`config.mk`:
```
export PLATFORM = asap7
export DESIGN_NAME = stage_writeback
export DESIGN_NICKNAME = d
export VERILOG_FILES = /design/src/rtl/PARAMS_pkg.sv /design/src/rtl/wb_pend_fifo.sv /design/src/rtl/stage_writeback.sv
export SDC_FILE = /design/constraint.sdc
export NUM_CORES = 1
export LEC_CHECK = 0
export ABC_AREA = 1
export BUFFER_PORTS_ARGS = -buffer_cell BUFx3_ASAP7_75t_R
export CORE_MARGIN = 1
export CORE_UTILIZATION = 55
export CORNER = TC
export DETAILED_ROUTE_END_ITERATION = 16
export GPL_ROUTABILITY_DRIVEN = 0
export PLACE_DENSITY = 0.92
export SLEW_MARGIN = 20
export SYNTH_ARGS = -nofsm -noshare
export SYNTH_HDL_FRONTEND = slang
export SYNTH_SLANG_ARGS = --single-unit
```
`constraint.sdc`:
```
# times in ps, capacitances in fF
create_clock -name clk -period 405 [get_ports clk]
set_input_delay 20.25 -clock clk [delete_from_list [all_inputs] [get_ports clk]]
set_output_delay 20.25 -clock clk [all_outputs]
set_load 5 [all_outputs]
```
`src/rtl/PARAMS_pkg.sv`:
```
// Shared pipeline widths and the writeback pending-buffer entry type.
package PARAMS_pkg;

  localparam int WD_SIZE        = 32;
  localparam int INSTR_REG_SIZE = 5;
  localparam int PEND_DEPTH_DEF = 2;

  typedef struct packed {
    logic                      valid;
    logic [INSTR_REG_SIZE-1:0] rd;
    logic [WD_SIZE-1:0]        data;
  } pend_entry_t;

endpackage

```
`src/rtl/wb_pend_fifo.sv`:
```
// Circular buffer for mul/div results waiting on the register-file write port.
// Entries can be squashed by rd; head is always kept on a live entry or the buffer is empty.
module wb_pend_fifo
  import PARAMS_pkg::*;
#(
  parameter  int DEPTH = PEND_DEPTH_DEF,
  localparam int PW    = $clog2(DEPTH),
  localparam int CW    = $clog2(DEPTH + 1)
) (
  input  logic                            clk,
  input  logic                            reset,
  input  logic                            push,
  input  logic [INSTR_REG_SIZE-1:0]       push_rd,
  input  logic [WD_SIZE-1:0]              push_data,
  input  logic                            pop,
  input  logic                            squash_en,
  input  logic [INSTR_REG_SIZE-1:0]       squash_rd,
  output logic [CW-1:0]                   count,
  output pend_entry_t                     head_entry,
  output logic [DEPTH-1:0]                slot_valid,
  output logic [DEPTH*INSTR_REG_SIZE-1:0] slot_rd
);

  pend_entry_t     mem_q [DEPTH];
  pend_entry_t     mem_n [DEPTH];
  logic [PW-1:0]   head_q, head_n;
  logic [PW-1:0]   tail_q, tail_n;
  logic [CW-1:0]   count_q, count_n;

  // Squash existing entries before the push so a same-cycle push is never squashed.
  always_comb begin
    mem_n   = mem_q;
    head_n  = head_q;
    tail_n  = tail_q;
    count_n = count_q;
    if (squash_en) begin
      for (int i = 0; i < DEPTH; i++) begin
        if (mem_n[i].valid && mem_n[i].rd == squash_rd) mem_n[i].valid = 1'b0;
      end
    end
    if (pop) begin
      mem_n[head_n].valid = 1'b0;
      head_n  = head_n + 1'b1;
      count_n = count_n - 1'b1;
    end
    if (push) begin
      mem_n[tail_n] = '{valid: 1'b1, rd: push_rd, data: push_data};
      tail_n  = tail_n + 1'b1;
      count_n = count_n + 1'b1;
    end
    // Retire squashed entries at the head so they never cost a write cycle.
    for (int i = 0; i < DEPTH; i++) begin
      if (count_n != '0 && !mem_n[head_n].valid) begin
        head_n  = head_n + 1'b1;
        count_n = count_n - 1'b1;
      end
    end
  end

  always_ff @(posedge clk) begin
    if (reset) begin
      head_q  <= '0;
      tail_q  <= '0;
      count_q <= '0;
      for (int i = 0; i < DEPTH; i++) mem_q[i] <= '0;
    end else begin
      head_q  <= head_n;
      tail_q  <= tail_n;
      count_q <= count_n;
      for (int i = 0; i < DEPTH; i++) mem_q[i] <= mem_n[i];
    end
  end

  always_comb begin
    slot_valid = '0;
    slot_rd    = '0;
    for (int i = 0; i < DEPTH; i++) begin
      slot_valid[i]                            = mem_q[i].valid;
      slot_rd[i*INSTR_REG_SIZE +: INSTR_REG_SIZE] = mem_q[i].rd;
    end
  end

  assign count      = count_q;
  assign head_entry = mem_q[head_q];

endmodule

```
`src/rtl/stage_writeback.sv`:
```
// Writeback stage: arbitrates the mem path and mul/div path onto one register-file write port,
// parking losing mul/div results in a small pending buffer.
module stage_writeback
  import PARAMS_pkg::*;
#(
  parameter int WD_SIZE        = PARAMS_pkg::WD_SIZE,
  parameter int INSTR_REG_SIZE = PARAMS_pkg::INSTR_REG_SIZE,
  parameter int PEND_DEPTH     = PEND_DEPTH_DEF
) (
  input  logic                                 clk,
  input  logic                                 reset,
  input  logic                                 ctrl_reg_write_mem_i,
  input  logic                                 ctrl_ld_mem_i,
  input  logic [INSTR_REG_SIZE-1:0]            rd_mem_i,
  input  logic [WD_SIZE-1:0]                   alu_result_mem_i,
  input  logic [WD_SIZE-1:0]                   mem_data_mem_i,
  input  logic                                 ctrl_reg_write_ml_i,
  input  logic [INSTR_REG_SIZE-1:0]            rd_ml_i,
  input  logic [WD_SIZE-1:0]                   result_ml_i,
  output logic                                 ctrl_reg_write_o,
  output logic [INSTR_REG_SIZE-1:0]            wr_rd_o,
  output logic [WD_SIZE-1:0]                   wr_data_o,
  output logic                                 stall_ml_o,
  output logic [PEND_DEPTH-1:0]                pend_valid_o,
  output logic [PEND_DEPTH*INSTR_REG_SIZE-1:0] pend_rd_o,
  output logic                                 overflow_o,
  output logic [31:0]                          wb_count_o
);

  localparam int CW = $clog2(PEND_DEPTH + 1);

  logic                      mem_req, ml_req;
  logic                      buf_nonempty, buf_full;
  logic                      push, pop, drop;
  logic                      wr_en_n;
  logic [INSTR_REG_SIZE-1:0] wr_rd_n;
  logic [WD_SIZE-1:0]        wr_data_n;
  logic [CW-1:0]             fifo_count;
  pend_entry_t               head_entry;

  assign mem_req      = ctrl_reg_write_mem_i && (rd_mem_i != '0);
  assign ml_req       = ctrl_reg_write_ml_i && (rd_ml_i != '0);
  assign buf_nonempty = head_entry.valid;
  assign buf_full     = (fifo_count == CW'(PEND_DEPTH));

  // Port priority: mem path, then buffered head, then direct mul/div bypass.
  always_comb begin
    wr_en_n   = 1'b0;
    wr_rd_n   = wr_rd_o;
    wr_data_n = wr_data_o;
    pop       = 1'b0;
    if (mem_req) begin
      wr_en_n   = 1'b1;
      wr_rd_n   = rd_mem_i;
      wr_data_n = ctrl_ld_mem_i ? mem_data_mem_i : alu_result_mem_i;
    end else if (buf_nonempty) begin
      wr_en_n   = 1'b1;
      wr_rd_n   = head_entry.rd;
      wr_data_n = head_entry.data;
      pop       = 1'b1;
    end else if (ml_req) begin
      wr_en_n   = 1'b1;
      wr_rd_n   = rd_ml_i;
      wr_data_n = result_ml_i;
    end
  end

  assign push = ml_req && (mem_req || buf_nonempty) && (!buf_full || pop);
  assign drop = ml_req && (mem_req || buf_nonempty) && buf_full && !pop;

  wb_pend_fifo #(.DEPTH(PEND_DEPTH)) u_pend_fifo (
    .clk        (clk),
    .reset      (reset),
    .push       (push),
    .push_rd    (rd_ml_i),
    .push_data  (result_ml_i),
    .pop        (pop),
    .squash_en  (mem_req),
    .squash_rd  (rd_mem_i),
    .count      (fifo_count),
    .head_entry (head_entry),
    .slot_valid (pend_valid_o),
    .slot_rd    (pend_rd_o)
  );

  always_ff @(posedge clk) begin
    if (reset) begin
      ctrl_reg_write_o <= 1'b0;
      wr_rd_o          <= '0;
      wr_data_o        <= '0;
      overflow_o       <= 1'b0;
      wb_count_o       <= '0;
    end else begin
      ctrl_reg_write_o <= wr_en_n;
      wr_rd_o          <= wr_rd_n;
      wr_data_o        <= wr_data_n;
      overflow_o       <= overflow_o | drop;
      wb_count_o       <= wb_count_o + {31'b0, wr_en_n};
    end
  end

  assign stall_ml_o = buf_full;

endmodule
```
# Word-level counts from Yosys, hierarchy flattened
# Index checks and enable logic that the tools add are counted.
# Widths: inputs -> output; s select.
[word_totals]
regBits = 151
input_bits = 111
output_inout_bits = 84
[classes]
n_eq_ne = 3
add_sub_neg = 9
n_lt_le_gt_ge = 6
n_bitwise = 5
n_reduce_logical = 23
mux = 40
[op_table]
columns = ["cell", "n"]
rows = [
  ["$mux 38", 11],
  ["$bwmux 76", 2],
  ["$mux 76", 2],
  ["$mux 32", 4],
  ["$demux 38 s1", 2],
  ["$add 32x1->32", 1],
  ["$mux 5", 3],
  ["$logic_and 1x1->1", 12],
  ["$mux 1", 12],
  ["$eq 5x5->1", 2],
  ["$reduce_bool 5->1", 2],
  ["$ge 2x2->1 const B", 4],
  ["$mux 2", 4],
  ["$not 1->2", 4],
  ["$sub 2x1->2 const B", 3],
  ["$add 1x1->1 const B", 4],
  ["$logic_not 1->1", 4],
  ["$lt 2x1->1 const B", 2],
  ["$reduce_bool 2->1", 2],
  ["$reduce_bool 3->1", 1],
  ["$add 2x1->2 const B", 1],
  ["$eq 2x2->1 const B", 1],
  ["$logic_or 1x1->1", 2],
  ["$or 1x1->1", 1],
]

# Longest topological paths before layout
# Gate-level depths: netlist (run 1).
[depth]
word_depth = 22
ltp_mapped = 15
mapped_depth_nobuf = 14

# Modules after synthesis
# A second synthesis (run 1) with hierarchy kept.
[unflattened]
cells_unflattened = 1054
hier_area_um2 = 130.141
[modules_own_cells]
columns = ["module", "cells_per_inst", "instances", "seq_area_each_um2", "area_per_inst_um2"]
rows = [
  ["stage_writeback", 593, 1, 20.704, 70.028],
  ["wb_pend_fifo", 461, 1, 23.328, 60.113],
]

# Worst setup path before layout (run 1)
# No wires, ideal clock.
[synth_path]
path_type = "register to register"
start = "register u_pend_fifo.head_q"
end = "register wb_count_o[29]"
arrival_ps = 345.4
path_stages_with_launch = 13
required_time_ps = 383.4
setup_slack_ps = 37.9
synth_period_minus_slack_ps = 367.1
path_cell_list = "DFFHQNx1 -> AND2x2 -> NOR2x2 -> INVx3 -> NAND2x2 -> NOR2x2 -> OR3x1 -> OR3x2 -> NOR2x2 -> NAND2x2 -> NOR2x2 -> NAND3x1 -> AOI21x1"
[synth_between]
elab_chain_len = 7
[synth_lines]
columns = ["element", "line_no", "text"]
rows = [
  ["start: declaration", "wb_pend_fifo.sv:26", "logic [PW-1:0] head_q, head_n;"],
  ["start signal: assignment", "wb_pend_fifo.sv:67", "head_q <= head_n;"],
  ["$not 1->2 (not written as such)", "wb_pend_fifo.sv:84", "assign head_entry = mem_q[head_q];"],
  ["$mux 38 (not written as such) (3 in a row)", "wb_pend_fifo.sv:84", ""],
  ["$mux 1", "stage_writeback.sv:56", "end else if (buf_nonempty) begin"],
  ["$mux 1", "stage_writeback.sv:52", "if (mem_req) begin"],
  ["$add 32x1->32", "stage_writeback.sv:98", "wb_count_o <= wb_count_o + {31'b0, wr_en_n};"],
  ["end signal: assignment", "stage_writeback.sv:98", ""],
  ["end: declaration", "stage_writeback.sv:27", "output logic [31:0] wb_count_o"],
]
# No other way between the ends. The select of a mux whose other input is x is not followed.
# A chain may end at the register's enable or synchronous reset.

# Worst setup path after layout (run 1)
[layout_path]
start = "register u_pend_fifo.head_q"
end = "register wb_count_o[17]"
# Same word-level chain as after synthesis.

==> results, run 1 <==
- The final hold slack is 3.10 ps.
- The wire length of the first global-routing pass is 4680 microns.
- Among the stages of the critical path, the cell type that occurs most often is NOR2x2_ASAP7_75t_R.
- After routing, the total negative slack on setup checks comes to 0 ps.
- After synthesis, the largest area contributor takes up 35.5% of total cell area.
- The clock drives 151 sinks.
- For this run the aggregate overflow at the end of global routing stands at 0.
- The path class of the tightest hold or removal check is primary input to register.
- The portion of total power attributed to the clock network is 26.3%.
- After detailed routing, the average wire length per cell comes to 2.02 microns.
- The die extent in x is 17.0 microns.
- The top fanout value on the critical path is 8.
- The clock latency reported for the late side of the worst-skew pair is 84 ps.
- The TritonCTS clock tree is done.
- The power per standard cell area is 10400 mW/mm^2.
- The count of unresolved DRC violations after routing is 0.
- The flow ran to the end, and the final reports show no timing, DRC or antenna violations.
- The largest total area in the synthesized netlist belongs to DFFHQNx1_ASAP7_75t_R.
- The starting density of the core is 55.8%.
- The count of pins over their slew limit was 0.
- The maximum number of pins on one net before global-route repair is 75.
- The pin slew with the least headroom to its limit is 162 ps.
- The worst-case headroom to the max-slew limit is 49.4%.
- In this run the core area contains 55 standard-cell rows.
- The number of levels in the clock H-tree is 4.
- After clock tree synthesis, the repair step resized 0 gates.
- The final antenna diode count is 0.
- For this run, the number of Yosys warnings is 1.
- The timing-limited maximum frequency is 2570 MHz.
- Pin placement for this block handled 195 I/O pins.
- The share of synthesized flip-flops with an asynchronous set or reset is 0%.
- Sequential cells account for 34.6% of the total power.
- The library cells used most frequently in the layout, excluding fill and tap cells, are BUFx3_ASAP7_75t_R (211), BUFx2_ASAP7_75t_R (167), DFFHQNx1_ASAP7_75t_R (150).
- The fraction of final layout cells with drive strength greater than 1 is 44.3%.
- The number of nets in the layout is 1448.
- The first routing iteration left 216 violations.
- For the worst setup path, the data arrival time is 462 ps.
- The final clock skew is 5.65 ps.
- The design draws 1.65 mW.
- The die area is 289 sq um.
- The count of input and output buffers is 194.
- The via count of the first global-routing pass is 9847.
- Global routing consumed, over all layers together, 12.4% of the routing resources.
- The type of destination of the critical path is a register.
- The portion of the clock cycle consumed by the worst path in the final layout is 96.1%.
- The number of max-cap violations is 0.
- The peak supply drop is 4.07 mV.
- Dividing the synthesized area by the synthesized cell count gives 0.122 sq um.
- The cell count after synthesis is 1012.
- Internal power comes to 1.07 mW.
- The first-pass iteration count of the detailed router is 3.
- The number of buffers inserted during clock tree synthesis is 17.
- The clock tree root driver cell is BUFx4_ASAP7_75t_R.
- The HPWL after detailed placement is 1890 microns.
- The number of storage elements in the synthesis netlist is 151.
- The type of origin of the critical path is a register.
- The sequential element share of the synthesized area is 35.5%.
- The die is 17.0 microns tall.
- For this run, the leading register cell type out of synthesis is DFFHQNx1_ASAP7_75t_R.
- The final critical-path required period is 389 ps.
- Setup violations remaining at the end of the flow were counted as 0.
- The CTS clock-pin slew for the worst setup and hold paths is 16 ps.
- Compared with the post-synthesis result, the final layout area differs by 28.4%.
- The per-cell via count in the routed design is 7.01.
- The core region is 222 sq um.
- The cell area that synthesis handed to floorplanning was 124 sq um.
- The netlist uses 30 different library cells.
- Summed over all cells, the static leakage comes to 146 nW.
- By startpoint and endpoint, the worst setup path is classified as register to register.
- The clock passes through at most 2 buffers.
- The routed layout has 10200 vias.
- The number of nets with antenna violations after detailed routing is 0.
- The critical path data required time is 478 ps.
- For this design the total switching power over the nets is 0.582 mW.
- Setup repair after global routing left no endpoint under its margin.
- Per report_power, the combinational group accounts for 39.0% of the total.
- The detailed-route wire length is 2940 microns.
- Sorting the synthesized cells by area gives the leading types as DFFHQNx1_ASAP7_75t_R (36%), NAND2x1_ASAP7_75t_R (8.6%), OA21x2_ASAP7_75t_R (8.1%).
- The longest individual stage delay on the worst path is 67 ps.
- The final hold violation count is 0.
- The share of total power consumed by net switching is 35.2%.
- The most common cell after layout, fill and taps aside is BUFx3_ASAP7_75t_R.
- On the critical path, the stage with the largest delay is an instance of DFFHQNx2_ASAP7_75t_R.
- Traced cell by cell, the critical path runs through AND2x2 -> NOR2x2 -> INVx3 -> NAND2x2 -> NOR2x2 -> OR3x1 -> OR3x2 -> NOR2x2 -> NAND2x2 -> NOR2x2 -> XOR2x1 -> NOR2x1.
- The synthesized netlist net count is 1123.
==> cell families after synthesis <==
logic type,count (synthesis),share of synthesized area (%)
and+or+nand+nor,300,22.5
xor gates and xnor gates,21,2.74
AOI/OAI and AO/OA,323,29.6
DFF,151,35.5
buffers and inverters,217,9.53
==> metrics by stage <==
| step | setup WS [ps] | util [%] | instance area, sq um | cells |
|---|---|---|---|---|
| 6_report | 15.8 | 71.6 | 159 | 1460 |
| 5_1_grt | 0.286 | 71.6 | 159 | 1460 |
| 4_1_cts | 9.12 | 71.2 | 158 | 1453 |
| 3_5_place_dp | 15.9 | 63.1 | 140 | 1257 |
| 3_3_place_gp | 23.3 | 63.1 | 140 | 1257 |
| 2_1_floorplan | 37.9 | - | 124 | 1012 |
==> worst max-delay path, delay by kind of cell (launching register included) <==
| family | cells | cell delay (ps) |
|---|---|---|
| and+or+nand+nor | 10 | 260 |
| DFF | 1 | 67 |
| xor gates and xnor gates | 1 | 31 |
| buffers and inverters | 1 | 16 |
==> path summary, 6_finish.rpt <==
kind | startpoint | cells past startpoint | slack [ps] | end
worst max-delay path | u_pend_fifo.head_q$_SDFF_PP0_ | 12 | 16 | wb_count_o[17]$_SDFF_PP0_
worst min-delay path | alu_result_mem_i[24] | 5 | 3 | wr_data_o[24]$_SDFFE_PP0P_
worst max register to register | u_pend_fifo.head_q$_SDFF_PP0_ | 12 | 16 | wb_count_o[17]$_SDFF_PP0_
worst min register to register | wb_count_o[30]$_SDFF_PP0_ | 1 | 54 | wb_count_o[30]$_SDFF_PP0_
==> timing repair <==
item	4_1_cts	5_1_grt
hold endpoints to repair	123	3
setup buffers	0	2
setup endpoints to repair	0	3
hold buffers	164	3
==> synth_stat cells, drive strengths merged (13+ instances only) <==
library cell / count
XOR2: 14
AOI22: 32
OAI21: 14
NOR2: 87
BUF: 77
AND2: 13
INV: 140
AO21: 84
DFFHQN: 151
OA21: 98
AOI21: 20
AND3: 49
AOI211: 33
OA211: 37
NAND2: 126
==> power by group through the flow <==
| stage | Combinational, mW | Sequential, mW | Clock (mW) |
|---|---|---|---|
| 2_1_floorplan | 0.481 | 0.582 | 0 |
| 3_3_place_gp | 0.577 | 0.585 | 0 |
| 3_5_place_dp | 0.583 | 0.586 | 0 |
| 4_1_cts | 0.625 | 0.572 | 0.434 |
| 5_1_grt | 0.670 | 0.574 | 0.449 |
| 6_report | 0.644 | 0.572 | 0.434 |
==> metal layers <==
metal / up-vias / GRT usage [%] / wire length (microns)
M7: - / 0 / 0
M6: 0 / 0 / 0
M5: 0 / 3.92 / 130
M4: 137 / 3.08 / 335
M3: 797 / 26.6 / 1490
M2: 5294 / 26.7 / 989
M1: 4000 / - / -
==> registers in the layout, summed over array words and instances (netlist names) <==
signal,cells
u_pend_fifo.slot_rd,10
u_pend_fifo.slot_valid,2
u_pend_fifo.head_q,1
wr_rd_o,5
u_pend_fifo.mem_q,64
u_pend_fifo.count,2
wr_data_o,32
ctrl_reg_write_o,1
overflow_o,1
u_pend_fifo.tail_q,1
wb_count_o,32
==> layout make-up <==
cell class	instances	area [sq um]
Multi-Input combinational cell	644	68.0
Fill cell	935	63.0
Sequential cell	151	44.0
Timing Repair Buffer	383	31.7
Inverter	140	6.21
Clock buffer	23	4.56
Tap cell	110	3.21
Clock inverter	9	1.34
No activity file was read; power rests on OpenSTA's default activity.
==> inputs of run 2 (changes only) <==
- PLACE_DENSITY: 0.92 -> 0.81
==> run 2 against run 1 <==
Compared with the run above:
- wire length increased by 0.17%
- critical endpoint is now wb_count_o[18]$_SDFF_PP0_
- hold slack got worse by 1.0 ps
- sequential share of layout area hardly changed
- highest routed layer unchanged
- total power increased by 1.3%
- largest cell class unchanged
- first-iteration DRC count decreased by 7.9%
- register-to-register slack lost 5 ps
==> results, run 2 (synthesized netlist as in run 1, its figures left out) <==
- The top metal layer carrying routed signals is M5.
- The worst-case headroom to the max-slew limit is 22.9%.
- Counting cells, the worst reg-to-reg path comes to 13.
- The initial detailed-routing violation count is 199.
- The die is 17.0 microns wide.
- The final clock skew is 5.97 ps.
- 0 antenna diodes ended up in the layout.
- The peak supply drop is 6.01 mV.
- Traced cell by cell, the critical path runs through AND2x2 -> NOR2x2 -> INVx3 -> NAND2x2 -> NOR2x2 -> OR3x1 -> OR3x2 -> NOR2x2 -> NAND2x2 -> NOR2x2 -> NAND2x2 -> NAND2x1 -> NOR2x1.
- The TritonCTS clock tree is done.
- The wire-length estimate of the detail-placed layout is 1900 microns.
- The fraction of final layout cells with drive strength greater than 1 is 44.5%.
- The critical register-to-register path endpoint is wb_count_o[18]$_SDFF_PP0_.
- The most common cell after layout, fill and taps aside is BUFx3_ASAP7_75t_R.
- The routed design uses 1440 microns of M3 wire.
- The number of nets in the layout is 1452.
- Setup repair after global routing left no endpoint under its margin.
- The routed layout has 10200 vias.
- The setup path with the least slack is of type register to register.
- The clock tree synthesis step divided the H-tree into 4 levels.
- Clock-pin slew was measured on the worst setup and hold paths at 16 ps.
- The clock net in this run drives a total of 151 sinks.
- The clock reaches the later pin of the worst-skew pair after 85 ps.
- In this run the tool buffered the top-level ports with 194 buffer cells.
- After layout, the worst path uses 97.3% of the clock period.
- The per-cell via count in the routed design is 6.97.
- The area growth from synthesis to layout is 28.4%.
- The number of max-cap violations is 0.
- The clock tree root driver cell is BUFx4_ASAP7_75t_R.
- The standard-cell row count is 55.
- The beginning of the worst hold path is rd_ml_i[3].
- The hold-critical path depth is 4.
- The longest individual stage delay on the worst path is 68 ps.
- On the critical path, the stage with the largest delay is an instance of DFFHQNx2_ASAP7_75t_R.
- The via count of the first global-routing pass is 9670.
- The wire length of the first global-routing pass is 4660 microns.
- Measured on the finished design, the core utilization comes to 71.6%.
- The die covers 289 sq um.
- The class of the tightest hold or removal check is primary input to register.
- The final critical-path required period is 394 ps.
- Along the worst path, the maximum fanout reaches 8.
- The final hold violation count is 0.
- For the worst setup path, the data arrival time is 471 ps.
- The final hold slack is 2.07 ps.
- The pin slew with the least headroom to its limit is 247 ps.
- The largest registers in the layout are u_pend_fifo.mem_q: 64 flops, wb_count_o: 32 flops, wr_data_o: 32 flops.
- The floorplan step set the die height to 17.0 microns.
- Once the clock tree was built, the resizer swapped 0 gates to a different size.
- The flow ran to the end, and the final reports show no timing, DRC or antenna violations.
- The cell count after placement is 1257.
- The register with the most flip-flops is u_pend_fifo.mem_q.
- The number of nets with antenna violations after detailed routing is 0.
- The number of flip-flops in the largest register is 64.
- The initial utilization of the core area, before any placement, comes to 55.8%.
- Setup violations remaining at the end of the flow were counted as 0.
- Excluding fillers, the count of instances in the completed layout stands at 1462.
- The first-pass iteration count of the detailed router is 4.
- STA classifies the critical path startpoint as a register.
- In this run the critical register-to-register path is launched from u_pend_fifo.head_q$_SDFF_PP0_.
- The count of unresolved DRC violations after routing is 0.
- The M4 wire length is 337 microns.
- After global routing the overflow that remains totals 0.
- The number of buffers between clock root and the deepest sink is 2.
- The design draws 1.67 mW.
- The number of buffers inserted during clock tree synthesis is 17.
- The maximum number of pins on one net before global-route repair is 75.
- Across all register-to-register paths, the minimum setup slack is 11 ps.
- The timing-limited maximum frequency is 2540 MHz.
- The count of pins over their slew limit is 0.
- After detailed routing, the average wire length per cell comes to 2.02 microns.
- Summed over all failing endpoints, the final setup total negative slack is 0 ps.
- The power per standard cell area is 10500 mW/mm^2.
- STA classifies the critical path endpoint as a register.
- The cell that appears most often on the critical path is NOR2x2_ASAP7_75t_R.
- The total routing resource utilization after global routing is 12.4%.
- The boundary pin count is 195.
- Data on the critical path is required at its endpoint by 482 ps.
- The worst hold path terminates at u_pend_fifo.slot_rd[3]$_SDFF_PP0_.
- The analysis attributes to cell leakage a power of 146 nW.
- The detailed router put a total of 1060 microns of wire on M2.
- The floorplan step defined a core boundary enclosing 222 sq um.
- Wires add up to 2950 microns.
- The top cell types in the final layout, fill and taps aside, are BUFx3_ASAP7_75t_R (213), BUFx2_ASAP7_75t_R (172), DFFHQNx1_ASAP7_75t_R (150).
## run 2: changes by cell type in the layout (fill, tap and decap cells not counted), moves of 2 or more
cell and change:
BUFx4f_ASAP7_75t_R -2, BUFx3_ASAP7_75t_R +2, BUFx2_ASAP7_75t_R +5, BUFx16f_ASAP7_75t_R -2, BUFx10_ASAP7_75t_R -2, BUFx24_ASAP7_75t_R +3
## run 2: through the flow
stage / worst slack, ps / instance area (sq um)
2_1_floorplan: 37.9 / 124
3_3_place_gp: 18.2 / 140
3_5_place_dp: 11.7 / 140
4_1_cts: 5.56 / 158
5_1_grt: 1.70 / 159
6_report: 10.9 / 159
## run 2: power breakdown
part | total, mW | leakage [nW] | internal [mW] | switching [mW]
registers | 0.571 | 33.8 | 0.538 | 0.0334
logic | 0.631 | 103 | 0.278 | 0.353
clock network | 0.470 | 8.86 | 0.288 | 0.182
## run 2: timing repair
item	4_1_cts	5_1_grt
setup endpoints to repair	0	4
hold buffers	156	14
hold endpoints to repair	122	14
setup buffers	0	5
## run 2: how the worst max path moves through the flow
stage,startpoint,endpoint,cells after the start
after detailed placement,u_pend_fifo.head_q$_SDFF_PP0_,wb_count_o[18]$_SDFF_PP0_,13
final,u_pend_fifo.head_q$_SDFF_PP0_,wb_count_o[18]$_SDFF_PP0_,13
after floorplan,u_pend_fifo.head_q$_SDFF_PP0_,wb_count_o[29]$_SDFF_PP0_,12
after CTS,u_pend_fifo.head_q$_SDFF_PP0_,wb_count_o[17]$_SDFF_PP0_,12
after global routing,u_pend_fifo.head_q$_SDFF_PP0_,wb_count_o[18]$_SDFF_PP0_,13
after global placement,u_pend_fifo.head_q$_SDFF_PP0_,wb_count_o[18]$_SDFF_PP0_,13
## run 2: routing by layer
metal  GRT usage, %  vias to the layer above
M7                0                        -
M6                0                        0
M5             3.35                        0
M4             4.25                      134
M3             25.4                      679
M2             27.8                     5367
M1                -                     4004
## run 2: critical path: cells and delay by family (launching register included)
kind | cells | cell delay [ps]
simple gates | 12 | 298
flops | 1 | 68
buf+inv | 1 | 16
## run 2: final cells by class
class                           count  area, sq um
Inverter                          140         6.23
Fill cell                        1087         63.1
Clock buffer                       24         5.38
Clock inverter                      6        0.569
Timing Repair Buffer              387         31.6
Multi-Input combinational cell    644         68.0
Sequential cell                   151         44.0
Tap cell                          110         3.21
